**src/rtl/ram512_arbiter_if.sv**
```systemverilog
// Bundles the two requester ports and the ram512 pins shared by the arbiter.
// slave is the arbiter's view; master is the requesters' and RAM's view.
interface ram512_arbiter_if #(
  parameter int ADDR_W = 9,
  parameter int DATA_W = 16
);
  logic              req0;
  logic              we0;
  logic [ADDR_W-1:0] addr0;
  logic [DATA_W-1:0] wdata0;
  logic              ack0;
  logic [DATA_W-1:0] rdata0;

  logic              req1;
  logic              we1;
  logic [ADDR_W-1:0] addr1;
  logic [DATA_W-1:0] wdata1;
  logic              ack1;
  logic [DATA_W-1:0] rdata1;

  logic [ADDR_W-1:0] ram_address;
  logic [DATA_W-1:0] ram_in;
  logic              ram_load;
  logic [DATA_W-1:0] ram_out;

  modport slave (
    input  req0, we0, addr0, wdata0,
    input  req1, we1, addr1, wdata1,
    input  ram_out,
    output ack0, rdata0, ack1, rdata1,
    output ram_address, ram_in, ram_load
  );

  modport master (
    output req0, we0, addr0, wdata0,
    output req1, we1, addr1, wdata1,
    output ram_out,
    input  ack0, rdata0, ack1, rdata1,
    input  ram_address, ram_in, ram_load
  );
endinterface

```
**src/rtl/ram512_arbiter.sv**
```systemverilog
// Round-robin arbiter that shares one ram512 between two requesters.
// Each access runs IDLE -> ACCESS -> ACK, one cycle per state.
module ram512_arbiter #(
  parameter int ADDR_W = 9,
  parameter int DATA_W = 16
) (
  input  logic             clk,
  input  logic             rst_n,
  ram512_arbiter_if.slave  bus,
  output logic             busy
);

  typedef enum logic [1:0] {
    IDLE   = 2'd0,
    ACCESS = 2'd1,
    ACK    = 2'd2
  } state_t;

  state_t            state_q, state_d;
  logic              win_q, win_d;
  logic              last_q, last_d;
  logic              we_q, we_d;
  logic [ADDR_W-1:0] addr_q, addr_d;
  logic [DATA_W-1:0] wdata_q, wdata_d;
  logic [DATA_W-1:0] rdata0_q, rdata0_d;
  logic [DATA_W-1:0] rdata1_q, rdata1_d;
  logic              grant;
  logic              pick;
  logic              in_access;

  always_ff @(posedge clk or negedge rst_n) begin
    if (!rst_n) begin
      state_q  <= IDLE;
      win_q    <= 1'b0;
      last_q   <= 1'b1;
      we_q     <= 1'b0;
      addr_q   <= '0;
      wdata_q  <= '0;
      rdata0_q <= '0;
      rdata1_q <= '0;
    end else begin
      state_q  <= state_d;
      win_q    <= win_d;
      last_q   <= last_d;
      we_q     <= we_d;
      addr_q   <= addr_d;
      wdata_q  <= wdata_d;
      rdata0_q <= rdata0_d;
      rdata1_q <= rdata1_d;
    end
  end

  // Under contention the port that lost the previous grant wins, so grants alternate.
  always_comb begin
    grant    = bus.req0 | bus.req1;
    pick     = (bus.req0 && bus.req1) ? ~last_q : bus.req1;
    state_d  = state_q;
    win_d    = win_q;
    last_d   = last_q;
    we_d     = we_q;
    addr_d   = addr_q;
    wdata_d  = wdata_q;
    rdata0_d = rdata0_q;
    rdata1_d = rdata1_q;
    case (state_q)
      IDLE: begin
        if (grant) begin
          state_d = ACCESS;
          win_d   = pick;
          last_d  = pick;
          we_d    = pick ? bus.we1    : bus.we0;
          addr_d  = pick ? bus.addr1  : bus.addr0;
          wdata_d = pick ? bus.wdata1 : bus.wdata0;
        end
      end
      ACCESS: begin
        state_d = ACK;
        if (win_q) rdata1_d = bus.ram_out;
        else       rdata0_d = bus.ram_out;
      end
      ACK:     state_d = IDLE;
      default: state_d = IDLE;
    endcase
  end

  // RAM pins decode straight from state so reset drops ram_load without a clock.
  always_comb begin
    in_access       = (state_q == ACCESS);
    bus.ram_address = in_access ? addr_q  : '0;
    bus.ram_in      = in_access ? wdata_q : '0;
    bus.ram_load    = in_access & we_q;
    bus.ack0        = (state_q == ACK) & ~win_q;
    bus.ack1        = (state_q == ACK) &  win_q;
    bus.rdata0      = rdata0_q;
    bus.rdata1      = rdata1_q;
    busy            = (state_q != IDLE);
  end

endmodule

```
**src/flat_wrapper.sv**
```systemverilog
// flat-port wrapper written by rule: the top's interface ports become plain ports
module ram512_arbiter_flat 
#(
  parameter int ADDR_W = 9,
  parameter int DATA_W = 16
)
  (clk, rst_n, busy, bus_req0, bus_we0, bus_addr0, bus_wdata0, bus_req1, bus_we1, bus_addr1, bus_wdata1, bus_ram_out, bus_ack0, bus_rdata0, bus_ack1, bus_rdata1, bus_ram_address, bus_ram_in, bus_ram_load);
  ram512_arbiter_if #(.ADDR_W(ADDR_W), .DATA_W(DATA_W)) bus_i ();
  input  logic clk;
  input  logic rst_n;
  output logic busy;
  input wire logic [$bits(bus_i.req0)-1:0] bus_req0;
  input wire logic [$bits(bus_i.we0)-1:0] bus_we0;
  input wire logic [$bits(bus_i.addr0)-1:0] bus_addr0;
  input wire logic [$bits(bus_i.wdata0)-1:0] bus_wdata0;
  input wire logic [$bits(bus_i.req1)-1:0] bus_req1;
  input wire logic [$bits(bus_i.we1)-1:0] bus_we1;
  input wire logic [$bits(bus_i.addr1)-1:0] bus_addr1;
  input wire logic [$bits(bus_i.wdata1)-1:0] bus_wdata1;
  input wire logic [$bits(bus_i.ram_out)-1:0] bus_ram_out;
  output wire logic [$bits(bus_i.ack0)-1:0] bus_ack0;
  output wire logic [$bits(bus_i.rdata0)-1:0] bus_rdata0;
  output wire logic [$bits(bus_i.ack1)-1:0] bus_ack1;
  output wire logic [$bits(bus_i.rdata1)-1:0] bus_rdata1;
  output wire logic [$bits(bus_i.ram_address)-1:0] bus_ram_address;
  output wire logic [$bits(bus_i.ram_in)-1:0] bus_ram_in;
  output wire logic [$bits(bus_i.ram_load)-1:0] bus_ram_load;
  assign bus_i.req0 = bus_req0;
  assign bus_i.we0 = bus_we0;
  assign bus_i.addr0 = bus_addr0;
  assign bus_i.wdata0 = bus_wdata0;
  assign bus_i.req1 = bus_req1;
  assign bus_i.we1 = bus_we1;
  assign bus_i.addr1 = bus_addr1;
  assign bus_i.wdata1 = bus_wdata1;
  assign bus_i.ram_out = bus_ram_out;
  assign bus_ack0 = bus_i.ack0;
  assign bus_rdata0 = bus_i.rdata0;
  assign bus_ack1 = bus_i.ack1;
  assign bus_rdata1 = bus_i.rdata1;
  assign bus_ram_address = bus_i.ram_address;
  assign bus_ram_in = bus_i.ram_in;
  assign bus_ram_load = bus_i.ram_load;
  ram512_arbiter #(.ADDR_W(ADDR_W), .DATA_W(DATA_W)) u_core (.clk(clk), .rst_n(rst_n), .bus(bus_i), .busy(busy));
endmodule
```
**config.mk**
```make
export PLATFORM = ihp-sg13g2
export DESIGN_NAME = ram512_arbiter_flat
export DESIGN_NICKNAME = d
export VERILOG_FILES = /design/src/rtl/ram512_arbiter_if.sv /design/src/rtl/ram512_arbiter.sv /design/src/flat_wrapper.sv
export SDC_FILE = /design/constraint.sdc
export NUM_CORES = 1
export LEC_CHECK = 0
export BUFFER_PORTS_ARGS = -buffer_cell sg13g2_buf_4
export CAP_MARGIN = 20
export CELL_PAD_IN_SITES_DETAIL_PLACEMENT = 1
export CELL_PAD_IN_SITES_GLOBAL_PLACEMENT = 1
export CORE_MARGIN = 25
export CORE_UTILIZATION = 39
export DETAILED_ROUTE_END_ITERATION = 8
export GPL_TIMING_DRIVEN = 0
export PLACE_DENSITY_LB_ADDON = 0.1
export SYNTH_ARGS = -nofsm -noshare
export SYNTH_HDL_FRONTEND = slang
export SYNTH_SLANG_ARGS = --single-unit
```
**constraint.sdc**
```tcl
create_clock -name clk -period 1.25 [get_ports clk]
set_clock_uncertainty 0.2 [all_clocks]
set_input_delay 0.125 -clock clk [delete_from_list [all_inputs] [get_ports clk]]
set_output_delay 0.125 -clock clk [all_outputs]
set_load 0.05 [all_outputs]
```
==> results of run 1 <==
-- report_power, final --
part	switching (mW)	internal, mW	total [mW]
logic	3.46	3.70	7.15
clock network	0.665	0.970	1.63
registers	0.461	4.05	4.51
-- cell type report --
cell class              count  area share (%)
flip-flops and latches     62            29.1
clock inverters             2           0.104
clock buffers              17            3.75
multi-input cells         176            19.2
repair buffers            267            42.2
plain buffers              25            5.39
inverters                   4           0.243
-- state kept, by name, indices dropped and copies added (netlist names) --
register and count:
u_core.state_q 2, u_core.win_q 1, u_core.wdata_q 16, u_core.addr_q 9, u_core.we_q 1, u_core.bus.rdata0 16
u_core.bus.rdata1 16, u_core.last_q 1
-- final timing paths --
path,slack [ps],endpoint,cells after the start,start
min in group asynchronous,220,u_core.addr_q[2]$_DFFE_PN0P_,3,rst_n
max,-310,bus_ram_address[6],7,u_core.state_q[0]$_DFFE_PN0P_
min,30,u_core.addr_q[6]$_DFFE_PN0P_,5,bus_req0
min reg2reg,120,u_core.bus.rdata1[15]$_DFFE_PN0P_,1,u_core.bus.rdata1[15]$_DFFE_PN0P_
max reg2reg,-210,u_core.wdata_q[6]$_DFFE_PN0P_,10,u_core.state_q[0]$_DFFE_PN0P_
max in group asynchronous,230,u_core.addr_q[6]$_DFFE_PN0P_,4,rst_n
-- routing by layer --
layer   share of wire, %  global-route usage, %  wire length, um
Metal2                55                   26.7            14000
Metal3                37                   13.4             9410
Metal4               7.3                  0.286             1840
Metal5                 0                      0                0
-- kinds of logic (layout without fill, tap and decap cells) --
| kind of cell | count (synthesis) | count (layout) | synth area share [%] |
|---|---|---|---|
| buf+inv | 31 | 315 | 5.56 |
| compound gates | 28 | 28 | 4.78 |
| flops | 62 | 62 | 57.1 |
| mux | 32 | 32 | 10.9 |
| simple gates | 116 | 116 | 21.6 |
-- timing repair --
item,in CTS,in global routing
pin swaps,15,47
hold buffers,72,1
endpoints found under the setup margin,71,80
setup buffers,15,13
hold endpoints to repair,58,1
gates resized for setup,99,48
-- stage by stage --
stage	hold slack (ps)	utilization (%)	power, mW
after floorplan	22.0	-	7.11
after global placement	109	54.9	8.71
after detailed placement	112	57.1	8.93
after CTS	19.9	75.2	11.8
after global routing	16.1	79.4	13.7
final	27.2	79.4	13.3
-- tightest hold or removal path, stage by stage --
cell     delay (ps)
buf_4            60
buf_2            70
buf_2           130
nand4_1          70
nand3_1          70
-- placed cells by master, fill, tap and decap left out --
cell type / n
nand2_2: 1
nand4_1: 52
buf_2: 17
inv_2: 2
inv_1: 4
and2_2: 5
dlygate4sd3_1: 73
nand2_1: 1
mux2_1: 32
buf_1: 36
o21ai_1: 28
buf_4: 109
nand2b_1: 1
buf_8: 54
nor2_2: 2
dfrbpq_2: 3
nand3_1: 28
nor2b_2: 1
nor3_2: 2
dfrbpq_1: 59
nor2_1: 1
and2_1: 22
buf_16: 20
==> impl_metrics.env, run 1 <==
export IMPL_start_util_pct=40.4
export IMPL_pwr_density_cell_nw_per_um2=1270
export IMPL_outcome="finished, violations left"
export IMPL_ioPinCount=133
export IMPL_via_per_inst=6.96
export IMPL_endpoint_kind="primary output"
export IMPL_path_clk_slew_ps=30
export IMPL_slew_viol_final=0
export IMPL_syn_avg_cell_area_um2=19.8
export IMPL_dp_cells=440
export IMPL_cp_slowest_cell="dfrbpq_2"
export IMPL_crit_arrival_ps=1240
export IMPL_p_leak_nw=248
export IMPL_nFillCells=674
export IMPL_portBuffers=132
export IMPL_ant_nets=0
export IMPL_insertion_delay_ps=340
export IMPL_fin_ws_ps=-311
export IMPL_place_gp_congestion=0.522
export IMPL_hold_path_class="input pin to flop"
export IMPL_route_detailed_drc=0
export IMPL_failed_checks="fanout limit, setup timing"
export IMPL_tightest_slew_ps=285
export IMPL_ir_drop_uv=26200
export IMPL_crit_top_cell="buf_16"
export IMPL_startpoint_type="flop"
export IMPL_slew_headroom_pct=88.6
export IMPL_rsz0062_at_grt="yes"
export IMPL_grt_use_total_pct=9.71
export IMPL_fin_setup_tns_ps=-13930
export IMPL_drv_fanout=1
export IMPL_place_area_um2=7520
export IMPL_grt_max_degree=17
export IMPL_synth_largest_area_cell="dfrbpq_1"
export IMPL_ys_types=19
export IMPL_syn_area_um2=5320
export IMPL_ys_ff_latch=62
export IMPL_clockBufferDepth=2
export IMPL_firstDrtPassIters=5
export IMPL_clock_sinks=62
export IMPL_worstPathCellList="nor2b_2 > buf_8 > buf_16 > buf_16 > buf_16 > and2_1 > buf_8"
export IMPL_drv_cap=0
export IMPL_stdcell_count=553
export IMPL_root_buffer="buf_4"
export IMPL_routed_wl_um=25200
export IMPL_dp_hpwl_um=13100
export IMPL_syn_nets=341
export IMPL_multi_input_area_um2=2010
export IMPL_antenna_found_initial=0
export IMPL_yosysMostFrequentCell="dfrbpq_1"
export IMPL_path_max_fanout=8
export IMPL_netlist_instances=269
export IMPL_synth_seq_area_share_pct=57.1
export IMPL_finalHoldViolations=0
export IMPL_syn2layout_area_growth_pct=96.8
export IMPL_crit_buf_inv=5
export IMPL_tap_cell_count=0
export IMPL_layout_drive_gt1_share_pct=39.1
export IMPL_synth_warning_count=1
export IMPL_die_area_um2=27800
export IMPL_dr_total_vias=3847
export IMPL_grt_overflow=0
export IMPL_grt_pass1_wl_um=30000
export IMPL_core_um2=13200
export IMPL_final_cell_area_um2=10500
export IMPL_antenna_cells=0
export IMPL_layout_nets=625
export IMPL_synth_flop_cell="dfrbpq_1"
export IMPL_grt_pass1_vias=3623
export IMPL_pre_cts_ws_ps=-387
export IMPL_fin_crit_sh_pct=125
export IMPL_cts_tree="built"
export IMPL_synth_area_leaders="dfrbpq_1 57%, mux2_1 11%, nand4_1 11%"
export IMPL_cp_required_ps=930
export IMPL_rows=30
export IMPL_drtIter0Drc=375
export IMPL_wl_per_cell_um=45.6
export IMPL_synth_top_area_share_pct=57.1
export IMPL_synth_common_cells="62 x dfrbpq_1, 52 x nand4_1, 32 x mux2_1"
export IMPL_worstSetupPathType="flop to primary output"
export IMPL_numCtsBuffers=17
export IMPL_crit_family="buffers and inverters"
export IMPL_period_needed_ps=1560
export IMPL_ff_latch_area_um2=3040
export IMPL_die_h_um=167
export IMPL_max_freq_mhz=641
export IMPL_die_width_um=167
export IMPL_cpPeakStageDelay_ps=200
export IMPL_htreeDepth=4
export IMPL_setup_viol=88
Power figures use the tool's default switching activity.
==> run 2: changes to the inputs <==
Settings changed: PLACE_DENSITY set to 0.92, PLACE_DENSITY_LB_ADDON 0.1 to unset.
==> run 2 against run 1 <==
The run still ends with fanout limit, setup timing unresolved; critical path depth unchanged; clock power about the same; sequential share of layout area increased by 0.63 points; utilization decreased by 1.7 points; combinational power decreased by 5.7%; non-clock buffer count decreased by 3; first-iteration DRC count decreased by 4.0%; largest cell class unchanged.
==> impl_metrics.env, run 2 (synthesized netlist as in run 1, its figures left out) <==
export IMPL_tightest_slew_ps=287
export IMPL_cp_slowest_cell="dfrbpq_2"
export IMPL_htreeDepth=4
export IMPL_numCtsBuffers=17
export IMPL_clock_sinks=62
export IMPL_start_util_pct=40.4
export IMPL_r2r_start="u_core.state_q[0]$_DFFE_PN0P_"
export IMPL_routed_wl_um=26200
export IMPL_slew_headroom_pct=88.6
export IMPL_crit_arrival_ps=1230
export IMPL_final_cell_mix="113 x buf_4, 73 x dlygate4sd3_1, 63 x buf_8, 59 x dfrbpq_1, 52 x nand4_1"
export IMPL_top_layer_used="Metal5"
export IMPL_place_gp_congestion=0.572
export IMPL_rr_endpoint="u_core.wdata_q[1]$_DFFE_PN0P_"
export IMPL_grt_pass1_vias=3776
export IMPL_portBuffers=132
export IMPL_crit_top_cell="buf_16"
export IMPL_fin_crit_sh_pct=124
export IMPL_drv_fanout=1
export IMPL_grt_pass1_wl_um=34100
export IMPL_antenna_found_initial=0
export IMPL_period_needed_ps=1550
export IMPL_root_buffer="buf_4"
export IMPL_pre_cts_ws_ps=-399
export IMPL_tap_cell_count=0
export IMPL_clockBufferDepth=2
export IMPL_cts_tree="built"
export IMPL_route_detailed_drc=0
export IMPL_critPathLaunch="u_core.state_q[0]$_DFFE_PN0P_"
export IMPL_drtIter0Drc=360
export IMPL_pwr_density_cell_nw_per_um2=1250
export IMPL_dr_total_vias=3840
export IMPL_syn2layout_area_growth_pct=92.6
export IMPL_ant_nets=0
export IMPL_grt_max_degree=17
export IMPL_crit_path_end="bus_ram_in[7]"
export IMPL_firstDrtPassIters=5
export IMPL_wl_metal2_um=13600
export IMPL_hold_path_class="input pin to flop"
export IMPL_ir_drop_uv=19800
export IMPL_nFillCells=688
export IMPL_worstPathCellList="nor2b_2 > buf_8 > buf_16 > buf_16 > buf_16 > and2_1 > buf_8"
export IMPL_p_leak_nw=257
export IMPL_die_h_um=167
export IMPL_die_width_um=167
export IMPL_rsz0062_at_grt="yes"
export IMPL_fin_ws_ps=-302
export IMPL_layout_drive_gt1_share_pct=40.0
export IMPL_dr_wl_metal4_um=2080
export IMPL_wl_per_cell_um=47.6
export IMPL_path_max_fanout=8
export IMPL_outcome="finished, violations left"
export IMPL_startpoint_type="flop"
export IMPL_reg2reg_slack_ps=-270
export IMPL_final_common_cell="buf_4"
export IMPL_total_power_mw=12.8
export IMPL_cpPeakStageDelay_ps=190
export IMPL_layout_nets=622
export IMPL_max_freq_mhz=644
export IMPL_reg2reg_depth=9
export IMPL_die_area_um2=27800
export IMPL_rows=30
export IMPL_worstSetupPathType="flop to primary output"
export IMPL_slew_viol_final=0
export IMPL_ff_latch_area_um2=3040
export IMPL_multi_input_area_um2=2020
export IMPL_failed_checks="fanout limit, setup timing"
export IMPL_grt_overflow=0
export IMPL_cp_required_ps=930
export IMPL_grt_use_total_pct=11.3
export IMPL_ioPinCount=133
export IMPL_finalHoldViolations=0
export IMPL_via_per_inst=6.98
export IMPL_core_um2=13200
export IMPL_wl_metal3_um=10400
export IMPL_insertion_delay_ps=330
export IMPL_antenna_cells=0
export IMPL_dp_hpwl_um=13800
export IMPL_endpoint_kind="primary output"
export IMPL_drv_cap=0
export IMPL_setup_viol=74
export IMPL_path_clk_slew_ps=30
[run 2: cell types whose count changed in the layout (fill, tap and decap cells not counted)]
cell / change
buf_16: -10
buf_8: +9
and2_1: -7
and2_2: +7
buf_2: -5
buf_4: +4
inv_2: -2
buf_1: -1
inv_1: +1
inv_4: +1
[run 2: power by group]
group          total [mW]  internal [mW]  switching, mW
registers            4.50           4.05          0.450
clock network        1.60          0.968          0.628
logic                6.74           3.31           3.42
total                12.8           8.33           4.50
[run 2: cell type report]
type / instances / share of cell area (%)
Timing Repair Buffer: 263 / 41.8
Sequential cell: 62 / 29.7
Multi-Input combinational cell: 176 / 19.8
Buffer: 26 / 4.50
Clock buffer: 17 / 3.83
Inverter: 4 / 0.266
Clock inverter: 2 / 0.106
[run 2: worst min-delay path by stage]
| stage | startpoint | to | cells past startpoint |
|---|---|---|---|
| CTS | bus_req1 | u_core.addr_q[4]$_DFFE_PN0P_ | 5 |
| finish | bus_req1 | u_core.addr_q[6]$_DFFE_PN0P_ | 5 |
| global placement | bus_wdata1[13] | u_core.wdata_q[13]$_DFFE_PN0P_ | 3 |
| detailed placement | bus_wdata1[10] | u_core.wdata_q[10]$_DFFE_PN0P_ | 3 |
| global route | bus_req1 | u_core.addr_q[6]$_DFFE_PN0P_ | 5 |
| floorplan | rst_n | u_core.addr_q[0]$_DFFE_PN0P_ | 0 |
[run 2: layer usage]
layer / up-vias / track usage [%]
Metal2: 1973 / 30.0
Metal3: 249 / 15.9
Metal5: - / 0
Metal4: 3 / 0.872
Metal1: 1615 / -
[run 2: repair_timing]
action	in CTS	in global routing
hold buffers	73	0
pin swaps	15	54
resized for setup	103	38
hold endpoints to repair	64	0
setup endpoints to repair	71	76
setup buffers	8	12
[run 2: stage by stage]
stage / cell area (um^2) / hold slack [ps] / cells / setup TNS, ps / util (%)
CTS: 9920 / 39.6 / 540 / -5640 / 75.3
global route: 10200 / 51.8 / 550 / -16190 / 77.7
floorplan: 5320 / 22.0 / 269 / 0 / -
global placement: 7230 / 108 / 401 / 0 / 54.9
detailed placement: 7520 / 115 / 440 / -14220 / 57.1
finish: 10200 / 67.6 / 550 / -12570 / 77.7
[run 2: critical path: cells and delay by family (launching register included)]
kind / cells / cell delay [ps]
and+or+nand+nor: 2 / 280
DFF: 1 / 190
buffers and inverters: 5 / 430
==> run 3: changes to the inputs <==
Settings changed: BUFFER_PORTS_ARGS -buffer_cell sg13g2_buf_4 to -buffer_cell sg13g2_buf_1, HOLD_SLACK_MARGIN set to 0.12.
==> run 3 against run 2 <==
The flow finishes with violations (hold timing, fanout limit, setup timing); largest cell class unchanged; power decreased by 7.0%; count of clock-buffer cells in the layout is the same; sequential power decreased by 2%; fmax up 3.4%; via count decreased by 6.3%.
==> impl_metrics.env, run 3 (synthesized netlist as in run 1, its figures left out) <==
export IMPL_outcome="finished, violations left"
export IMPL_failed_checks="hold timing, fanout limit, setup timing"
export IMPL_path_clk_slew_ps=30
export IMPL_p_leak_nw=281
export IMPL_antenna_found_initial=0
export IMPL_max_freq_mhz=666
export IMPL_via_per_inst=6.52
export IMPL_reg2reg_depth=9
export IMPL_pre_cts_ws_ps=-432
export IMPL_drtIter0Drc=256
export IMPL_ant_nets=0
export IMPL_dp_hpwl_um=13600
export IMPL_place_area_um2=6560
export IMPL_routed_wl_um=22600
export IMPL_cp_required_ps=930
export IMPL_firstDrtPassIters=4
export IMPL_slew_headroom_pct=89.3
export IMPL_ir_drop_uv=26800
export IMPL_htreeDepth=4
export IMPL_root_buffer="buf_4"
export IMPL_portBuffers=132
export IMPL_grt_use_total_pct=10.9
export IMPL_clockBufferDepth=2
export IMPL_r2r_start="u_core.state_q[0]$_DFFE_PN0P_"
export IMPL_grt_pass1_vias=3664
export IMPL_route_detailed_drc=0
export IMPL_final_common_cell="buf_1"
export IMPL_worstSetupPathType="flop to primary output"
export IMPL_syn2layout_area_growth_pct=78.4
export IMPL_rr_endpoint="u_core.wdata_q[13]$_DFFE_PN0P_"
export IMPL_start_util_pct=40.4
export IMPL_die_h_um=167
export IMPL_dr_total_vias=3600
export IMPL_reg2reg_slack_ps=-100
export IMPL_rows=30
export IMPL_antenna_cells=0
export IMPL_final_cell_area_um2=9480
export IMPL_final_util_pct=72.0
export IMPL_grt_pass1_wl_um=32600
export IMPL_wl_per_cell_um=40.9
export IMPL_rsz0062_at_grt="yes"
export IMPL_numCtsBuffers=17
export IMPL_fin_crit_sh_pct=120
export IMPL_fin_ws_ps=-251
export IMPL_clock_sinks=62
export IMPL_die_width_um=167
export IMPL_hp_start="bus_req1"
export IMPL_place_gp_congestion=0.578
export IMPL_hold_end="u_core.addr_q[0]$_DFFE_PN0P_"
export IMPL_core_um2=13200
export IMPL_hold_path_class="input pin to flop"
export IMPL_ioPinCount=133
export IMPL_cts_tree="built"
export IMPL_finalHoldViolations=1
export IMPL_crit_arrival_ps=1180
export IMPL_drv_cap=0
export IMPL_layout_drive_gt1_share_pct=21.6
export IMPL_hold_ws_ps=-15.0
export IMPL_slew_viol_final=0
export IMPL_setup_viol=35
export IMPL_whs_path_depth=4
export IMPL_endpoint_kind="primary output"
export IMPL_layout_nets=624
export IMPL_grt_max_degree=17
export IMPL_period_needed_ps=1500
export IMPL_die_area_um2=27800
export IMPL_path_max_fanout=8
export IMPL_startpoint_type="flop"
export IMPL_insertion_delay_ps=330
export IMPL_pwr_density_cell_nw_per_um2=1260
export IMPL_critPathLaunch="u_core.state_q[0]$_DFFE_PN0P_"
export IMPL_final_cell_mix="129 x buf_1, 78 x dlygate4sd3_1, 65 x buf_8, 59 x dfrbpq_1, 52 x nand4_1"
export IMPL_grt_overflow=0
export IMPL_tap_cell_count=0
export IMPL_tightest_slew_ps=267
export IMPL_drv_fanout=1
[run 3: cell count changes in the layout (fill, tap and decap cells not counted), sizes merged]
| cell | previous run | this run |
|---|---|---|
| dlygate4sd3 | 73 | 78 |
| buf | 233 | 230 |
[run 3: final cells by class]
type / instances / area, um^2
inverter: 4 / 30.8
clock buffer: 17 / 392
multi-input combinational: 176 / 2010
buffer: 27 / 477
sequential: 62 / 3040
timing repair buffer: 264 / 3520
clock inverter: 2 / 10.9
fill: 749 / 3690
[run 3: per-layer routing]
metal | up-vias | global-route usage [%] | wire length [um]
Metal1 | 1614 | - | -
Metal2 | 1805 | 30.0 | 12100
Metal3 | 179 | 14.7 | 8980
Metal4 | 2 | 0.698 | 1440
Metal5 | - | 0 | 5
[run 3: critical path, stage by stage, from the launching register on]
cell and delay, ps:
dfrbpq_2 200, nor2b_2 130, buf_8 100, buf_16 70, buf_16 70, buf_16 70
and2_1 110, buf_8 100
[run 3: what timing repair did]
action | CTS | global route
hold buffers | 76 | 2
setup buffers | 11 | 7
setup endpoints to repair | 74 | 106
endpoints found under the hold margin | 60 | 4
pin swaps | 13 | 42
resized for setup | 161 | 37
[run 3: where the power goes]
group	total, mW	switching, mW	internal, mW
Clock	1.56	0.591	0.968
Combinational	5.96	3.15	2.81
Sequential	4.43	0.374	4.05
Total	11.9	4.11	7.83
[run 3: worst max path at each step]
stage,to,cells past startpoint
2_1_floorplan,u_core.bus.rdata0[0]$_DFFE_PN0P_,5
3_5_place_dp,busy,8
6_report,bus_ram_address[6],7
5_1_grt,bus_ram_address[4],7
3_3_place_gp,u_core.bus.rdata1[2]$_DFFE_PN0P_,1
4_1_cts,bus_ram_in[4],7
[run 3: stage by stage]
stage,power (mW),setup TNS [ps],instances
3_5_place_dp,8.33,-16180,440
4_1_cts,11.5,-5970,546
2_1_floorplan,7.11,0,269
5_1_grt,12.4,-9910,552
3_3_place_gp,8.04,-48020,401
6_report,11.9,-5990,552
